==> src/rtl/corescore_arb_pkg.sv <==
// Shared types and helpers for the packet-granular stream arbiter.
package corescore_arb_pkg;

  typedef enum logic {
    IDLE   = 1'b0,
    STREAM = 1'b1
  } arb_state_e;

  // Index width that never collapses to zero bits.
  function automatic int unsigned idx_width(input int unsigned n);
    return (n > 1) ? $clog2(n) : 1;
  endfunction

endpackage

==> src/rtl/corescore_rr_picker.sv <==
// Combinational round-robin picker: first requester after ptr, modulo NUM_SOURCES.
module corescore_rr_picker
  import corescore_arb_pkg::*;
#(
  parameter int unsigned NUM_SOURCES = 4,
  parameter int unsigned IDX_W       = idx_width(NUM_SOURCES)
) (
  input  logic [NUM_SOURCES-1:0] req,
  input  logic [IDX_W-1:0]       ptr,
  output logic [NUM_SOURCES-1:0] pick_oh_c,
  output logic [IDX_W-1:0]       pick_idx_c,
  output logic                   any_req_c
);

  int unsigned dist_c;
  int unsigned best_c;

  // Distance of source j from ptr+1 in rotation order; smallest requesting distance wins.
  always_comb begin
    dist_c     = 0;
    best_c     = NUM_SOURCES;
    pick_idx_c = '0;
    pick_oh_c  = '0;
    any_req_c  = |req;
    for (int unsigned j = 0; j < NUM_SOURCES; j++) begin
      dist_c = (j + 2 * NUM_SOURCES - 32'(ptr) - 1) % NUM_SOURCES;
      if (req[j] && (dist_c < best_c)) begin
        best_c     = dist_c;
        pick_idx_c = IDX_W'(j);
      end
    end
    for (int unsigned j = 0; j < NUM_SOURCES; j++) begin
      pick_oh_c[j] = any_req_c && (pick_idx_c == IDX_W'(j));
    end
  end

endmodule

==> src/rtl/corescore_stream_arbiter.sv <==
// Packet-granular round-robin arbiter sharing one AXI-stream sink among NUM_SOURCES
// producers, with a registered output slice in front of the sink.
module corescore_stream_arbiter
  import corescore_arb_pkg::*;
#(
  parameter int unsigned NUM_SOURCES = 4,
  parameter int unsigned DATA_WIDTH  = 8,
  parameter int unsigned IDX_W       = idx_width(NUM_SOURCES)
) (
  input  logic                              i_clk,
  input  logic                              i_rst,
  input  logic [NUM_SOURCES*DATA_WIDTH-1:0] i_tdata,
  input  logic [NUM_SOURCES-1:0]            i_tlast,
  input  logic [NUM_SOURCES-1:0]            i_tvalid,
  output logic [NUM_SOURCES-1:0]            o_tready,
  output logic [DATA_WIDTH-1:0]             o_tdata,
  output logic                              o_tlast,
  output logic                              o_tvalid,
  input  logic                              i_tready,
  output logic [IDX_W-1:0]                  o_grant,
  output logic                              o_busy
);

  arb_state_e             state_q, state_d;
  logic [IDX_W-1:0]       grant_q, grant_d;
  logic [NUM_SOURCES-1:0] grant_oh_q, grant_oh_d;
  logic                   tvalid_q, tvalid_d;
  logic                   tlast_q, tlast_d;
  logic [DATA_WIDTH-1:0]  tdata_q, tdata_d;

  logic [NUM_SOURCES-1:0] pick_oh_c;
  logic [IDX_W-1:0]       pick_idx_c;
  logic                   any_req_c;
  logic                   slice_free_c;
  logic                   sel_valid_c;
  logic                   sel_last_c;
  logic [DATA_WIDTH-1:0]  sel_data_c;

  // The current grant doubles as the round-robin pointer.
  corescore_rr_picker #(
    .NUM_SOURCES(NUM_SOURCES),
    .IDX_W      (IDX_W)
  ) u_picker (
    .req       (i_tvalid),
    .ptr       (grant_q),
    .pick_oh_c (pick_oh_c),
    .pick_idx_c(pick_idx_c),
    .any_req_c (any_req_c)
  );

  always_comb begin
    slice_free_c = ~tvalid_q | i_tready;
    sel_valid_c  = 1'b0;
    sel_last_c   = 1'b0;
    sel_data_c   = '0;
    for (int unsigned k = 0; k < NUM_SOURCES; k++) begin
      if (grant_oh_q[k]) begin
        sel_valid_c = i_tvalid[k];
        sel_last_c  = i_tlast[k];
        sel_data_c  = i_tdata[k*DATA_WIDTH +: DATA_WIDTH];
      end
    end
  end

  // Next-state, grant and output-slice update.
  always_comb begin
    state_d    = state_q;
    grant_d    = grant_q;
    grant_oh_d = grant_oh_q;
    tvalid_d   = tvalid_q;
    tlast_d    = tlast_q;
    tdata_d    = tdata_q;
    o_tready   = '0;

    if (tvalid_q && i_tready) begin
      tvalid_d = 1'b0;
    end

    case (state_q)
      IDLE: begin
        if (any_req_c) begin
          state_d    = STREAM;
          grant_d    = pick_idx_c;
          grant_oh_d = pick_oh_c;
        end
      end
      STREAM: begin
        o_tready = grant_oh_q & {NUM_SOURCES{slice_free_c}};
        if (sel_valid_c && slice_free_c) begin
          tvalid_d = 1'b1;
          tlast_d  = sel_last_c;
          tdata_d  = sel_data_c;
          if (sel_last_c) begin
            state_d = IDLE;
          end
        end
      end
    endcase
  end

  always_ff @(posedge i_clk) begin
    if (i_rst) begin
      state_q                 <= IDLE;
      grant_q                 <= IDX_W'(NUM_SOURCES - 1);
      grant_oh_q              <= '0;
      grant_oh_q[NUM_SOURCES-1] <= 1'b1;
      tvalid_q                <= 1'b0;
      tlast_q                 <= 1'b0;
      tdata_q                 <= '0;
    end else begin
      state_q    <= state_d;
      grant_q    <= grant_d;
      grant_oh_q <= grant_oh_d;
      tvalid_q   <= tvalid_d;
      tlast_q    <= tlast_d;
      tdata_q    <= tdata_d;
    end
  end

  assign o_tdata  = tdata_q;
  assign o_tlast  = tlast_q;
  assign o_tvalid = tvalid_q;
  assign o_grant  = grant_q;
  assign o_busy   = (state_q == STREAM);

endmodule
==> config.mk <==
export PLATFORM = ihp-sg13g2
export DESIGN_NAME = corescore_stream_arbiter
export DESIGN_NICKNAME = d
export VERILOG_FILES = /design/src/rtl/corescore_arb_pkg.sv /design/src/rtl/corescore_rr_picker.sv /design/src/rtl/corescore_stream_arbiter.sv
export SDC_FILE = /design/constraint.sdc
export NUM_CORES = 1
export LEC_CHECK = 0
export BUFFER_PORTS_ARGS = -buffer_cell sg13g2_buf_4
export CORE_MARGIN = 20
export CORE_UTILIZATION = 50
export CTS_BUF_LIST = sg13g2_buf_2
export DETAILED_ROUTE_END_ITERATION = 8
export PLACE_DENSITY_LB_ADDON = 0.3
export SLEW_MARGIN = 0
export SYNTH_ARGS = -nofsm -noshare
export SYNTH_HDL_FRONTEND = slang
export SYNTH_HIERARCHICAL = 1
export SYNTH_SLANG_ARGS = --single-unit
==> constraint.sdc <==
create_clock -name i_clk -period 1.4 [get_ports i_clk]
set_input_delay 0.21 -clock i_clk [delete_from_list [all_inputs] [get_ports i_clk]]
set_output_delay 0.21 -clock i_clk [all_outputs]
set_load 0.03 [all_outputs]
* Word-level counts from Yosys, hierarchy flattened
Cells that the tools add are included.
** Cells by class
- Add/subtract/negate cells :: 8
- Magnitude comparators :: 4
- Eq/ne operators :: 3
- Muxes and demuxes :: 26
- Bitwise operators :: 4
- Reductions and logical operators :: 14
** Operators by type and width (number)
- 2-to-1 mux 8 bit :: 4
- 2-to-1 mux 1 bit :: 15
- logical AND 1 bit :: 10
- less-than comparator 2 x 3 -> 1 bit :: 3
- 2-to-1 mux 3 bit :: 3
- subtractor 2 x 1 -> 2 bit (second input constant) :: 4
- AND 4 bit :: 1
- == test 2 bit (second input constant) :: 2
- 2-to-1 mux 2 bit :: 2
- 2-to-1 mux 4 bit :: 1
- AND reduction 2 bit :: 2
- OR reduction 4 bit :: 1
- subtractor 1 x 2 -> 2 bit (first input constant) :: 2
- subtractor 2 bit (first input constant) :: 2
- less-than comparator 2 x 3 -> 1 bit (second input constant) :: 1
- == test 2 x 1 -> 1 bit (second input constant) :: 1
- zero test 2 bit :: 1
- inverter 1 bit :: 2
- case mux 1 bit (2 select lines) :: 1
- OR 1 bit :: 1
** Word-level totals
- Flip-flop bits (word level) :: 17
- Input bits :: 43
- Output and inout port bits :: 17
- Word-level logic and storage cells :: 65

* Longest topological paths before layout
Gate-level depths: netlist (run 1).
- Depth after elaboration :: 16
- Mapped depth :: 6
- Depth with buffers taken out :: 5

* Cells and area by module
The synthesis (run 1) kept the hierarchy.
** Modules (own cells, without submodules)
- corescore_stream_arbiter :: times used 1, cells an instance 125, area each 1916.0 µm², seq. area each 832.8 µm²
- corescore_rr_picker :: times used 1, cells an instance 32, area each 321.1 µm², seq. area each 0.0 µm²

* Worst setup path after synthesis (run 1)
OpenSTA, ideal clock, no wires.
- Path type :: reg-to-reg
- From :: register tvalid_q (netlist: o_tvalid)
- To :: register tdata_q[0] (netlist: o_tdata[0])
- Library setup time :: 0.122 ns
- Arrival :: 0.841 ns
- Data required time :: 1.278 ns
- Setup slack :: 0.437 ns
- Stages on the path, launching flop included :: 6
- Path buffers :: 1
- Period minus slack after synthesis :: 0.963 ns
- Cell sequence :: dfrbpq_1 > nand2b_1 > and2_1 > o21ai_1 > buf_4 > mux2_1
** Between the ends
- Word-level cells in the longest chain between the ends :: 4
** Ends and longest elaborated chain
- from (decl) :: line corescore_stream_arbiter.sv:27 : logic tvalid_q, tvalid_d;
- from (signal assigned) :: line corescore_stream_arbiter.sv:114 : tvalid_q <= tvalid_d;
- inverter 1 bit :: line corescore_stream_arbiter.sv:52 : slice_free_c = ~tvalid_q | i_tready;
- OR 1 bit :: line corescore_stream_arbiter.sv:52
- logical AND 1 bit :: line corescore_stream_arbiter.sv:89 : if (sel_valid_c && slice_free_c) begin
- AND reduction 2 bit (no source line)
- to (signal assigned) :: line corescore_stream_arbiter.sv:116 : tdata_q <= tdata_d;
- to (decl) :: line corescore_stream_arbiter.sv:29 : logic [DATA_WIDTH-1:0] tdata_q, tdata_d;
No other way between the ends.
A chain may end at the register's enable or synchronous reset.

* Worst setup path in the final report (run 1)
- From :: register grant_oh_q[1]
- To :: register tdata_q[5] (netlist: o_tdata[5])
** Between the ends
- Word-level cells in the longest chain between the ends :: 5
- Elaborated cells on any way between the ends :: 8
- Those cells by class :: mux (6); reduce/logical (2)
** Ends and longest elaborated chain
- from (decl) :: line corescore_stream_arbiter.sv:26 : logic [NUM_SOURCES-1:0] grant_oh_q, grant_oh_d;
- from (signal assigned) :: line corescore_stream_arbiter.sv:113 : grant_oh_q <= grant_oh_d;
- 2-to-1 mux 1 bit (3 in series) :: line corescore_stream_arbiter.sv:57 : if (grant_oh_q[k]) begin
- logical AND 1 bit :: line corescore_stream_arbiter.sv:89
- AND reduction 2 bit (no source line)
Parallel ways exist; a longest one is shown, timed or not.

==> summary.md, run 1 <==
| Metric | Value |
|---|---|
| Status | `finished, final reports clean` |
| Die extent in y | `106.9 um` |
| CP max-delay cell | `buf_1` |
| # hold bufs at CTS | `0` |
| IO Count | `60` |
| R2R Setup Slk | `0.17 ns` |
| Clock Tree Buf Depth | `2` |
| Die Footprint | `11430 um2` |
| Sequential-to-total area share from yosys stat | `37.23%` |
| # diodes | `0` |
| Final count of pins violating max slew | `0` |
| Pre-CTS WS | `0.1685 ns` |
| Via count | `1367` |
| Setup_tns | `0 ns` |
| Unique cell type count in the Yosys netlist | `26` |
| Final instance area | `3279 um2` |
| Final period util | `87.83%` |
| Metal3 usage | `12.01%` |
| # rows | `16` |
| Detailed Route Iter0 Violations | `104` |
| CP Launch Type | `flip-flop` |
| Hold Path Origin | `i_rst` |
| Area grow syn2layout | `46.55%` |
| Critical Path RT | `1.47 ns` |
| Ranking of synthesized cells by area | `dfrbpq_1 (37%), a221oi_1 (7.8%), mux2_1 (7.3%)` |
| CP bufs+invs | `1` |
| TritonCTS Buffers | `5` |
| Final #Nets | `286` |
| Setup Skew | `0.009087 ns` |
| Filler cells | `166` |
| Delay-heaviest family, CP | `compound AO/OA/AOI/OAI gates` |
| Die width | `106.9 um` |
| Hold path cells | `3` |
| Worst slew margin | `89.95%` |
| Int Pwr | `0.9408 mW` |
| Hold Violations, Final | `0` |
| Sw frac | `24.43%` |
| Clock latency on the worst-skew pair | `0.19 ns` |
| RSZ-0062 raised after global routing | `no` |
| Metal2 Use GR | `20.39%` |
| Syn Area/Cell | `14.25 um2` |
| Crit-path max FO | `8` |
| Max VDD drop | `0.004104 V` |
| Fin worst setup slack | `0.1704 ns` |
| Fmax | `813.2 MHz` |
| GPL Wtd Cong | `0.5575` |
| Grt ovf | `0` |
| Synth Cell Area | `2237 um2` |
| Yosys Warn Count | `4` |
| FF+latch count, synth | `17` |
| Reg2reg end | `o_tdata[5]` |
| Slowest stage delay, CP | `0.26 ns` |
| Post-route ant nets | `0` |
| Initial antenna violation count | `0` |
| Post-DP Area | `3217 um2` |
| Starting density of the core | `55.44%` |
| DRC Markers | `0` |
| Max-fanout violation count | `0` |
| Clk pwr share | `15.6%` |
| Share of post-route cells with drive strength above 1 | `28.28%` |
| Min-Delay Endpoint | `o_tdata[3]` |
| Crit path time final | `1.230 ns` |
| Post-route insts no fill | `244` |
| First-pass GRT wire length | `9.597 mm` |
| Reg power frac | `57.8%` |
| Core box area | `4035 um2` |
| Net Switching | `0.3041 mW` |
| Comb power frac | `26.5%` |
| Largest net degree at the start of global routing | `9` |
| I/O Buffers | `59` |
| Placed insts | `236` |
| CP cell instances | `a21oi_1 -> a221oi_1 -> o21ai_1 -> buf_1 -> mux2_1` |
| Max-cap violations | `0` |
| Post-CTS resize count | `0` |
| Vias in the first global route | `1455` |
| PwrDens | `379.7 nW/um2` |
| Final setup fails | `0` |
| Leading area contributor after synthesis | `dfrbpq_1` |
| Least-Margin Pin Slew | `0.2519 ns` |
| CTS root buf | `buf_2` |
| Worst min path class | `in2reg` |
| DR pass1 iterations | `4` |
| CTS H-tree depth | `2` |
| Post-synth top area share | `37.23%` |
| Arrival @ worst endpoint | `1.30 ns` |
| Critical path type | `reg2reg` |
| Most Used Layer, Global Route | `Metal2` |
| Tot GR Track Use | `7.846%` |
| Via density | `5.602` |
| Clock transition at path regs | `0.07 ns` |
| Metal4 Track Usage GR | `0.04338%` |
| Final HPWL DP | `5.254 mm` |
| DR WL/cell | `25.35 um` |
| Fin util | `81.25%` |
| Synth Instances | `157` |
| FF-to-FF Start | `grant_oh_q[1]` |
| FF-to-FF path depth | `5` |
| # Taps | `0` |
| CTS tree | `built` |
| Clock sinks | `17` |
| Worst setup EP type | `flip-flop` |
| Post-CTS setup buffer count | `0` |
| DRT Wirelength | `6.186 mm` |
| Leak | `75.91 nW` |
power groups by stage:
| stage | logic [mW] | registers (mW) | clock network [mW] |
|---|---|---|---|
| after floorplan | 0.162 | 0.747 | 0 |
| after global placement | 0.316 | 0.728 | 0 |
| after detailed placement | 0.328 | 0.731 | 0 |
| after CTS | 0.329 | 0.719 | 0.199 |
| after global routing | 0.360 | 0.722 | 0.227 |
| final | 0.330 | 0.720 | 0.195 |
worst min-delay path: stages:
cell,delay [ns]
buf_4,0.08
nor2b_1,0.03
mux2_1,0.10
worst max path at each step:
stage / start / endpoint / slack, ns / depth (start not counted)
final: grant_oh_q[1] / o_tdata[5] / 0.17 / 5
after global routing: grant_oh_q[1] / o_tdata[5] / 0.07 / 5
after CTS: grant_oh_q[1] / o_tdata[5] / 0.17 / 5
after detailed placement: i_tready / o_tdata[5] / 0.17 / 6
after global placement: i_tvalid[1] / o_tdata[1] / 0.21 / 6
after floorplan: o_tvalid / o_tdata[0] / 0.44 / 5
per-layer routing:
layer | routed length [um] | share of wire, %
Metal2 | 3357 | 54
Metal3 | 2594 | 42
Metal4 | 234 | 3.8
Metal5 | 0 | 0
cell families (layout without fill, tap and decap cells):
logic type,Yosys count,count (layout),share of synthesized area [%]
AND/OR/NAND/NOR,73,73,28.87
XOR/XNOR,1,1,0.6488
buffers and inverters,14,85,5.191
other,1,17,0.3244
multiplexers,9,9,7.299
flip-flops,17,17,37.23
AO/OA/AOI/OAI,42,42,20.44
layout by cell type, fill, tap and decap left out, types with 2 or more instances in the layout:
cell      synthesis  final
a21oi_1           9      9
nor2b_2           2      2
nor2b_1          11     11
tiehi             1     17
buf_2             0      6
and2_1            7      7
nand2b_1         14     14
buf_1             6     11
dfrbpq_1         17     17
a221oi_1         12     12
nor3_1            9      9
nor2_1            5      5
o21ai_1          18     18
nand2_1          14     14
buf_4             1     59
nand3_1           6      6
mux2_1            9      9
a21o_1            3      3
inv_1             5      8
cells in the mapped netlist, drive strengths merged:
cell type,count
o21ai,18
dfrbpq,17
nand2,14
nand2b,14
nor2b,13
a221oi,12
a21oi,9
mux2,9
nor3,9
buf,8
and2,7
inv,6
nand3,6
nor2,6
a21o,3
and3,1
nand3b,1
nand4,1
or2,1
tiehi,1
xor2,1
state kept, by name, indices dropped and copies added, names as in the netlist:
name,count
o_grant,2
o_tdata,8
o_tlast,1
o_busy,1
grant_oh_q,4
o_tvalid,1
metrics by stage:
step	hold WS (ns)	power (mW)
4_1_cts	0.2787	1.247
3_5_place_dp	0.3415	1.058
6_report	0.2779	1.245
2_1_floorplan	0.2963	0.9089
3_3_place_gp	0.3282	1.044
5_1_grt	0.2703	1.309
cell type report:
cell class	instances	area (um2)	share of cell area, %
multi-input cells	125	1281	39.07
inverters	6	34.47	1.051
clock buffers	5	45.36	1.384
clock inverters	3	16.33	0.4981
tie cells	17	123.4	3.763
flip-flops and latches	17	832.8	25.40
repair buffers	71	945.3	28.83
Power figures use the tool's default switching activity.
==> inputs of run 2 (changes only) <==
--- a/config.mk
+++ b/config.mk
@@ -6,8 +6,10 @@
 export NUM_CORES = 1
 export LEC_CHECK = 0
 export BUFFER_PORTS_ARGS = -buffer_cell sg13g2_buf_4
+export CELL_PAD_IN_SITES_DETAIL_PLACEMENT = 0
+export CELL_PAD_IN_SITES_GLOBAL_PLACEMENT = 2
 export CORE_MARGIN = 20
-export CORE_UTILIZATION = 50
+export CORE_UTILIZATION = 32
 export CTS_BUF_LIST = sg13g2_buf_2
 export DETAILED_ROUTE_END_ITERATION = 8
 export PLACE_DENSITY_LB_ADDON = 0.3
==> summary.md, run 2 (synthesis results as in run 1) <==
| Metric | Value |
|---|---|
| GPL Wtd Cong | `0.6076 (+9.0%)` |
| Clock Tree Buf Depth | `2 (unchanged)` |
| Largest net degree at the start of global routing | `9 (unchanged)` |
| Post-CTS setup buffer count | `0 (unchanged)` |
| FF-to-FF Start | `grant_oh_q[1]` |
| I/O Buffers | `59 (unchanged)` |
| First-pass GRT wire length | `9.280 mm (-3.3%)` |
| IO Count | `60 (unchanged)` |
| Tot GR Track Use | `5.459% (-2.4 points)` |
| Final #Nets | `286 (unchanged)` |
| Final setup fails | `0 (unchanged)` |
| Hold Violations, Final | `0 (unchanged)` |
| Max reg flops | `8 (unchanged)` |
| Initial antenna violation count | `0 (unchanged)` |
| PwrDens | `376.6 nW/um2 (-0.83%)` |
| Leak | `223.1 nW (+190%)` |
| Via count | `1284 (-6.1%)` |
| Post-CTS resize count | `0 (unchanged)` |
| Fmax | `874.9 MHz (+7.6%)` |
| Worst slew margin | `90.41% (+0.46 points)` |
| Clock latency on the worst-skew pair | `0.19 ns (about the same)` |
| Setup Skew | `0.004912 ns (-0.004174 ns)` |
| Die Footprint | `15280 um2 (+34%)` |
| Reg2reg end | `o_tdata[2]` |
| Leading cell type in the layout, fill and taps excluded | `buf_4` |
| Max-cap violations | `0 (unchanged)` |
| Max-fanout violation count | `0 (unchanged)` |
| FF-to-FF path depth | `5 (unchanged)` |
| DRT Wirelength | `5.941 mm (-4.0%)` |
| Clock transition at path regs | `0.06 ns (about the same)` |
| # rows | `21 (+5)` |
| RSZ-0062 raised after global routing | `no` |
| Fin util | `49.77% (-31 points)` |
| Crit path time final | `1.143 ns (-0.08669 ns)` |
| DR pass1 iterations | `4 (unchanged)` |
| Min-Delay Endpoint | `o_tdata[7]` |
| # Taps | `0 (unchanged)` |
| Worst min path class | `in2reg` |
| Arrival @ worst endpoint | `1.22 ns (-0.08 ns)` |
| Critical Path RT | `1.48 ns (about the same)` |
| Max VDD drop | `0.003728 V (-9.1%)` |
| # hold bufs at CTS | `0 (unchanged)` |
| Most frequent cells in the layout | `buf_4 (59), o21ai_1 (18), dfrbpq_1 (17), tiehi (17)` |
| Hold Path Origin | `i_rst` |
| Critical path type | `reg2reg` |
| Detailed Route Iter0 Violations | `48 (-54%)` |
| Area grow syn2layout | `46.63% (about the same)` |
| Vias in the first global route | `1408 (-3.2%)` |
| Clock sinks | `17 (unchanged)` |
| Die width | `123.6 um (+16%)` |
| Post-route ant nets | `0 (unchanged)` |
| Final HPWL DP | `5.035 mm (-4.2%)` |
| Core box area | `6592 um2 (+63%)` |
| CTS tree | `built` |
| Grt ovf | `0 (unchanged)` |
| Share of post-route cells with drive strength above 1 | `28.69% (+0.41 points)` |
| Status | `finished, final reports clean` |
| CTS root buf | `buf_2` |
| Die extent in y | `123.6 um (+16%)` |
| Starting density of the core | `33.94% (-22 points)` |
| Setup_tns | `0 ns (unchanged)` |
| DRC Markers | `0 (unchanged)` |
| # diodes | `0 (unchanged)` |
| R2R Setup Slk | `0.26 ns (+0.09 ns)` |
| CP Launch Type | `flip-flop` |
| CTS H-tree depth | `2 (unchanged)` |
| Hold path cells | `3 (unchanged)` |
| Least-Margin Pin Slew | `0.2405 ns (-0.01142 ns)` |
| Crit-path max FO | `8 (unchanged)` |
| DR WL/cell | `24.35 um (-4.0%)` |
| Setup crit start | `grant_oh_q[1]` |
| TritonCTS Buffers | `5 (unchanged)` |
| Worst setup EP type | `flip-flop` |
| Final count of pins violating max slew | `0 (unchanged)` |
| Final period util | `81.64% (-6.2 points)` |
| Via density | `5.262 (-6.1%)` |
## run 2: changes by cell type in the layout (fill, tap and decap cells not counted)
cell,change
buf_1,-1
buf_2,+1
## run 2: cell type report
cell class	count	area [um2]
timing repair buffer	71	947.1
tie	17	123.4
inverter	6	34.47
clock buffer	5	45.36
multi-input combinational	125	1281
clock inverter	3	16.33
sequential	17	832.8
fill	427	3311
## run 2: how the worst max path moves through the flow
stage	to	cells past startpoint
after floorplan	o_tdata[0]	5
after global placement	o_tdata[1]	6
after detailed placement	o_tdata[2]	6
after CTS	o_tready[3]	3
after global routing	o_tdata[3]	5
final	o_tdata[2]	5
## run 2: per-stage QoR
step	hold WS [ns]	instances	power, mW	cell area (um2)	setup WS (ns)
global route	0.2621	244	1.298	3280	0.1694
global placement	0.3401	236	1.055	3219	0.2661
detailed placement	0.3382	236	1.058	3219	0.2414
finish	0.2705	244	1.235	3280	0.2570
CTS	0.2642	244	1.245	3280	0.2393
floorplan	0.2963	173	0.9089	2353	0.4374
## run 2: per-layer routing
metal	up-vias	track usage [%]	routed length [um]
Metal3	13	9.208	2732
Metal5	-	0	0
Metal2	549	13.07	3159
Metal4	0	0	49
Metal1	722	-	-
## run 2: critical path, cell delays in order, from the launching register on
cell and delay, ns:
dfrbpq_1 0.24, a21oi_1 0.12, a221oi_1 0.10, o21ai_1 0.18, buf_2 0.20, mux2_1 0.18
## run 2: report_power, final
group          switching [mW]  internal [mW]  total [mW]
combinational           0.155          0.171       0.326
clock                   0.113         0.0774       0.191
sequential             0.0253          0.693       0.719
total                   0.294          0.941        1.24
==> inputs of run 3 (changes only) <==
--- a/config.mk
+++ b/config.mk
@@ -5,11 +5,12 @@
 export SDC_FILE = /design/constraint.sdc
 export NUM_CORES = 1
 export LEC_CHECK = 0
+export ABC_AREA = 1
 export BUFFER_PORTS_ARGS = -buffer_cell sg13g2_buf_4
 export CELL_PAD_IN_SITES_DETAIL_PLACEMENT = 0
 export CELL_PAD_IN_SITES_GLOBAL_PLACEMENT = 2
 export CORE_MARGIN = 20
-export CORE_UTILIZATION = 32
+export CORE_UTILIZATION = 27
 export CTS_BUF_LIST = sg13g2_buf_2
 export DETAILED_ROUTE_END_ITERATION = 8
 export PLACE_DENSITY_LB_ADDON = 0.3
==> constraint.sdc (replaced) <==
create_clock -name i_clk -period 1 [get_ports i_clk]
set_input_delay 0.15 -clock i_clk [delete_from_list [all_inputs] [get_ports i_clk]]
set_output_delay 0.15 -clock i_clk [all_outputs]
set_load 0.03 [all_outputs]
==> summary.md, run 3 <==
| Metric | Value |
|---|---|
| I/O Buffers | `59 (unchanged)` |
| Final period util | `98.98% (+17 points)` |
| Leak | `330.6 nW (+48%)` |
| Metal3 usage | `9.360% (+0.15 points)` |
| Final #Nets | `342 (+20%)` |
| Count leader, synth | `nand2_1` |
| CP max-delay cell | `dfrbpq_2` |
| Arrival @ worst endpoint | `1.06 ns (-0.16 ns)` |
| Leading area contributor after synthesis | `dfrbpq_1` |
| Worst min path class | `in2reg` |
| Max VDD drop | `0.004934 V (+32%)` |
| Critical path type | `reg2reg` |
| Setup Skew | `0.008315 ns (+0.003402 ns)` |
| Final instance area | `3694 um2 (+13%)` |
| Detailed Route Iter0 Violations | `23 (-52%)` |
| Fmax | `1010 MHz (+15%)` |
| Metal4 Track Usage GR | `0% (unchanged)` |
| Most Used Layer, Global Route | `Metal2` |
| Fin worst setup slack | `0.01016 ns (-0.2469 ns)` |
| Clock sinks | `17 (unchanged)` |
| Clock latency on the worst-skew pair | `0.20 ns (about the same)` |
| Via count | `1430 (+11%)` |
| Least-Margin Pin Slew | `0.1528 ns (-0.08772 ns)` |
| Die Footprint | `18420 um2 (+21%)` |
| Die width | `135.7 um (+9.8%)` |
| Area grow syn2layout | `49.38%` |
| CP dominant cell by count | `nand2_2` |
| DRC Markers | `0 (unchanged)` |
| GPL Wtd Cong | `0.5341 (-12%)` |
| Max-fanout violation count | `0 (unchanged)` |
| Metal2 Use GR | `10.23% (-2.8 points)` |
| Most frequent cells after synthesis | `nand2_1 (50), nand2b_1 (25), a21oi_1 (19)` |
| Slowest stage delay, CP | `0.23 ns (about the same)` |
| Synth Instances | `196 (+25%)` |
| Setup crit start | `o_grant[1]` |
| PwrDens | `541.5 nW/um2 (+44%)` |
| Clock Tree Buf Depth | `2 (unchanged)` |
| Tot GR Track Use | `4.888% (-0.57 points)` |
| Largest net degree at the start of global routing | `9 (unchanged)` |
| Synth Cell Area | `2473 um2 (+11%)` |
| Main flop type after synthesis | `dfrbpq_1` |
| CTS root buf | `buf_2` |
| DR WL/cell | `21.28 um (-13%)` |
| Hold Violations, Final | `0 (unchanged)` |
| Overall Power | `2.000 mW (+62%)` |
| Clock transition at path regs | `0.06 ns (about the same)` |
| Crit-path max FO | `5 (-3)` |
| CP Launch Type | `flip-flop` |
| Post-DP Area | `3484 um2 (+8.2%)` |
| First-pass GRT wire length | `9.583 mm (+3.3%)` |
| Yosys Warn Count | `4 (unchanged)` |
| # rows | `24 (+14%)` |
| Ranking of synthesized cells by area | `dfrbpq_1 (34%), nand2_1 (15%), nand2b_1 (9.2%)` |
| # Taps | `0 (unchanged)` |
| CP cell instances | `inv_2 -> nand2_2 -> nand2_2 -> nand2_2 -> nand2_1 -> nand2_2 -> nand2_2 -> nand2_2 -> inv_2 -> nor2_1 -> o21ai_1 -> a21oi_1` |
| TritonCTS Buffers | `5 (unchanged)` |
| Post-route insts no fill | `300 (+23%)` |
| FF+latch count, synth | `17 (unchanged)` |
| Final setup fails | `0 (unchanged)` |
| Sequential-to-total area share from yosys stat | `33.68% (-3.6 points)` |
| Hold Path Origin | `i_rst` |
| Critical Path RT | `1.07 ns (-0.41 ns)` |
| Post-synth top area share | `33.68% (-3.6 points)` |
| Max reg flops | `8 (unchanged)` |
| Crit path time final | `0.9898 ns (-0.1531 ns)` |
| DRT Wirelength | `6.385 mm (+7.5%)` |
| RSZ-0062 raised after global routing | `yes` |
| Via density | `4.767 (-9.4%)` |
| Core box area | `8666 um2 (+31%)` |
| CTS H-tree depth | `2 (unchanged)` |
| FF-to-FF Start | `o_grant[1]` |
| Pre-CTS WS | `-0.03275 ns (-0.2741 ns)` |
| Worst setup EP type | `flip-flop` |
| Die extent in y | `135.7 um (+9.8%)` |
| DR pass1 iterations | `4 (unchanged)` |
| Starting density of the core | `28.54% (-5.4 points)` |
| Setup_tns | `0 ns (unchanged)` |
| Syn Area/Cell | `12.62 um2 (-11%)` |
| Initial antenna violation count | `0 (unchanged)` |
| Final HPWL DP | `5.387 mm (+7.0%)` |
| Share of post-route cells with drive strength above 1 | `41.67% (+13 points)` |
| CTS tree | `built` |
| Most frequent cells in the layout | `buf_4 (60), nand2_1 (46), nand2b_1 (25)` |
| Unique cell type count in the Yosys netlist | `23 (-12%)` |
| Vias in the first global route | `1597 (+13%)` |
| # diodes | `0 (unchanged)` |
| Leading cell type in the layout, fill and taps excluded | `buf_4` |
| Worst slew margin | `93.91% (+3.5 points)` |
| IO Count | `60 (unchanged)` |
| Post-route ant nets | `0 (unchanged)` |
| Placed insts | `281 (+19%)` |
| Max-cap violations | `0 (unchanged)` |
| Grt ovf | `0 (unchanged)` |
| Status | `finished, final reports clean` |
| Final count of pins violating max slew | `0 (unchanged)` |
run 3: cell types whose count changed in the layout (fill, tap and decap cells not counted), moves of 11 or more:
| cell | delta |
|---|---|
| a21oi_2 | +12 |
| a221oi_1 | -12 |
| nand2_1 | +32 |
| nand2_2 | +18 |
| nand2b_1 | +11 |
| nor2b_1 | -11 |
run 3: cells by family after synthesis:
| family | Yosys count | share of synthesized area (%) |
|---|---|---|
| other | 1 | 0.2935 |
| AND/OR/NAND/NOR | 115 | 39.47 |
| flip-flops | 17 | 33.68 |
| XOR/XNOR | 1 | 0.5869 |
| AO/OA/AOI/OAI | 40 | 17.09 |
| buffers and inverters | 22 | 8.877 |
run 3: worst max-delay path: cells and delay by family (launching register included):
family,cells,cell delay (ns)
buffers and inverters,2,0.08
AND/OR/NAND/NOR,8,0.40
AO/OA/AOI/OAI,2,0.16
flip-flops,1,0.23
run 3: layout make-up:
type | count | area, um2
clock inverters | 3 | 16.33
inverters | 15 | 97.98
flip-flops and latches | 17 | 841.9
tie cells | 17 | 123.4
clock buffers | 5 | 45.36
multi-input cells | 156 | 1444
fillers | 586 | 4971
repair buffers | 87 | 1125
run 3: report_power, final:
part | internal, mW | total [mW] | switching, mW
Clock | 0.108 | 0.274 | 0.165
Sequential | 1.00 | 1.04 | 0.0399
Combinational | 0.336 | 0.684 | 0.348
run 3: stage by stage:
step | utilization (%) | hold WS, ns
after floorplan | - | 0.1999
after global placement | 40.20 | 0.3008
after detailed placement | 40.20 | 0.2988
after CTS | 41.29 | 0.09651
after global routing | 42.63 | 0.07141
final | 42.63 | 0.1025
run 3: worst paths after layout:
path | cells past startpoint | endpoint | slack, ns
max reg2reg | 12 | grant_oh_q[2] | 0.01
min | 2 | o_tlast | 0.10
max | 12 | grant_oh_q[2] | 0.01
min reg2reg | 2 | o_tlast | 0.31
run 3: layer usage:
metal   up-vias  wire (um)
Metal1      816          -
Metal2      608       3082
Metal3        6       3288
Metal4        0         15
Metal5        -          0
run 3: what timing repair did:
item                                    in CTS  in global routing
pin swaps                                    2                  4
resized for setup                            2                 14
hold buffers                                 0                  0
setup buffers                                3                  8
endpoints found under the setup margin       7                 19
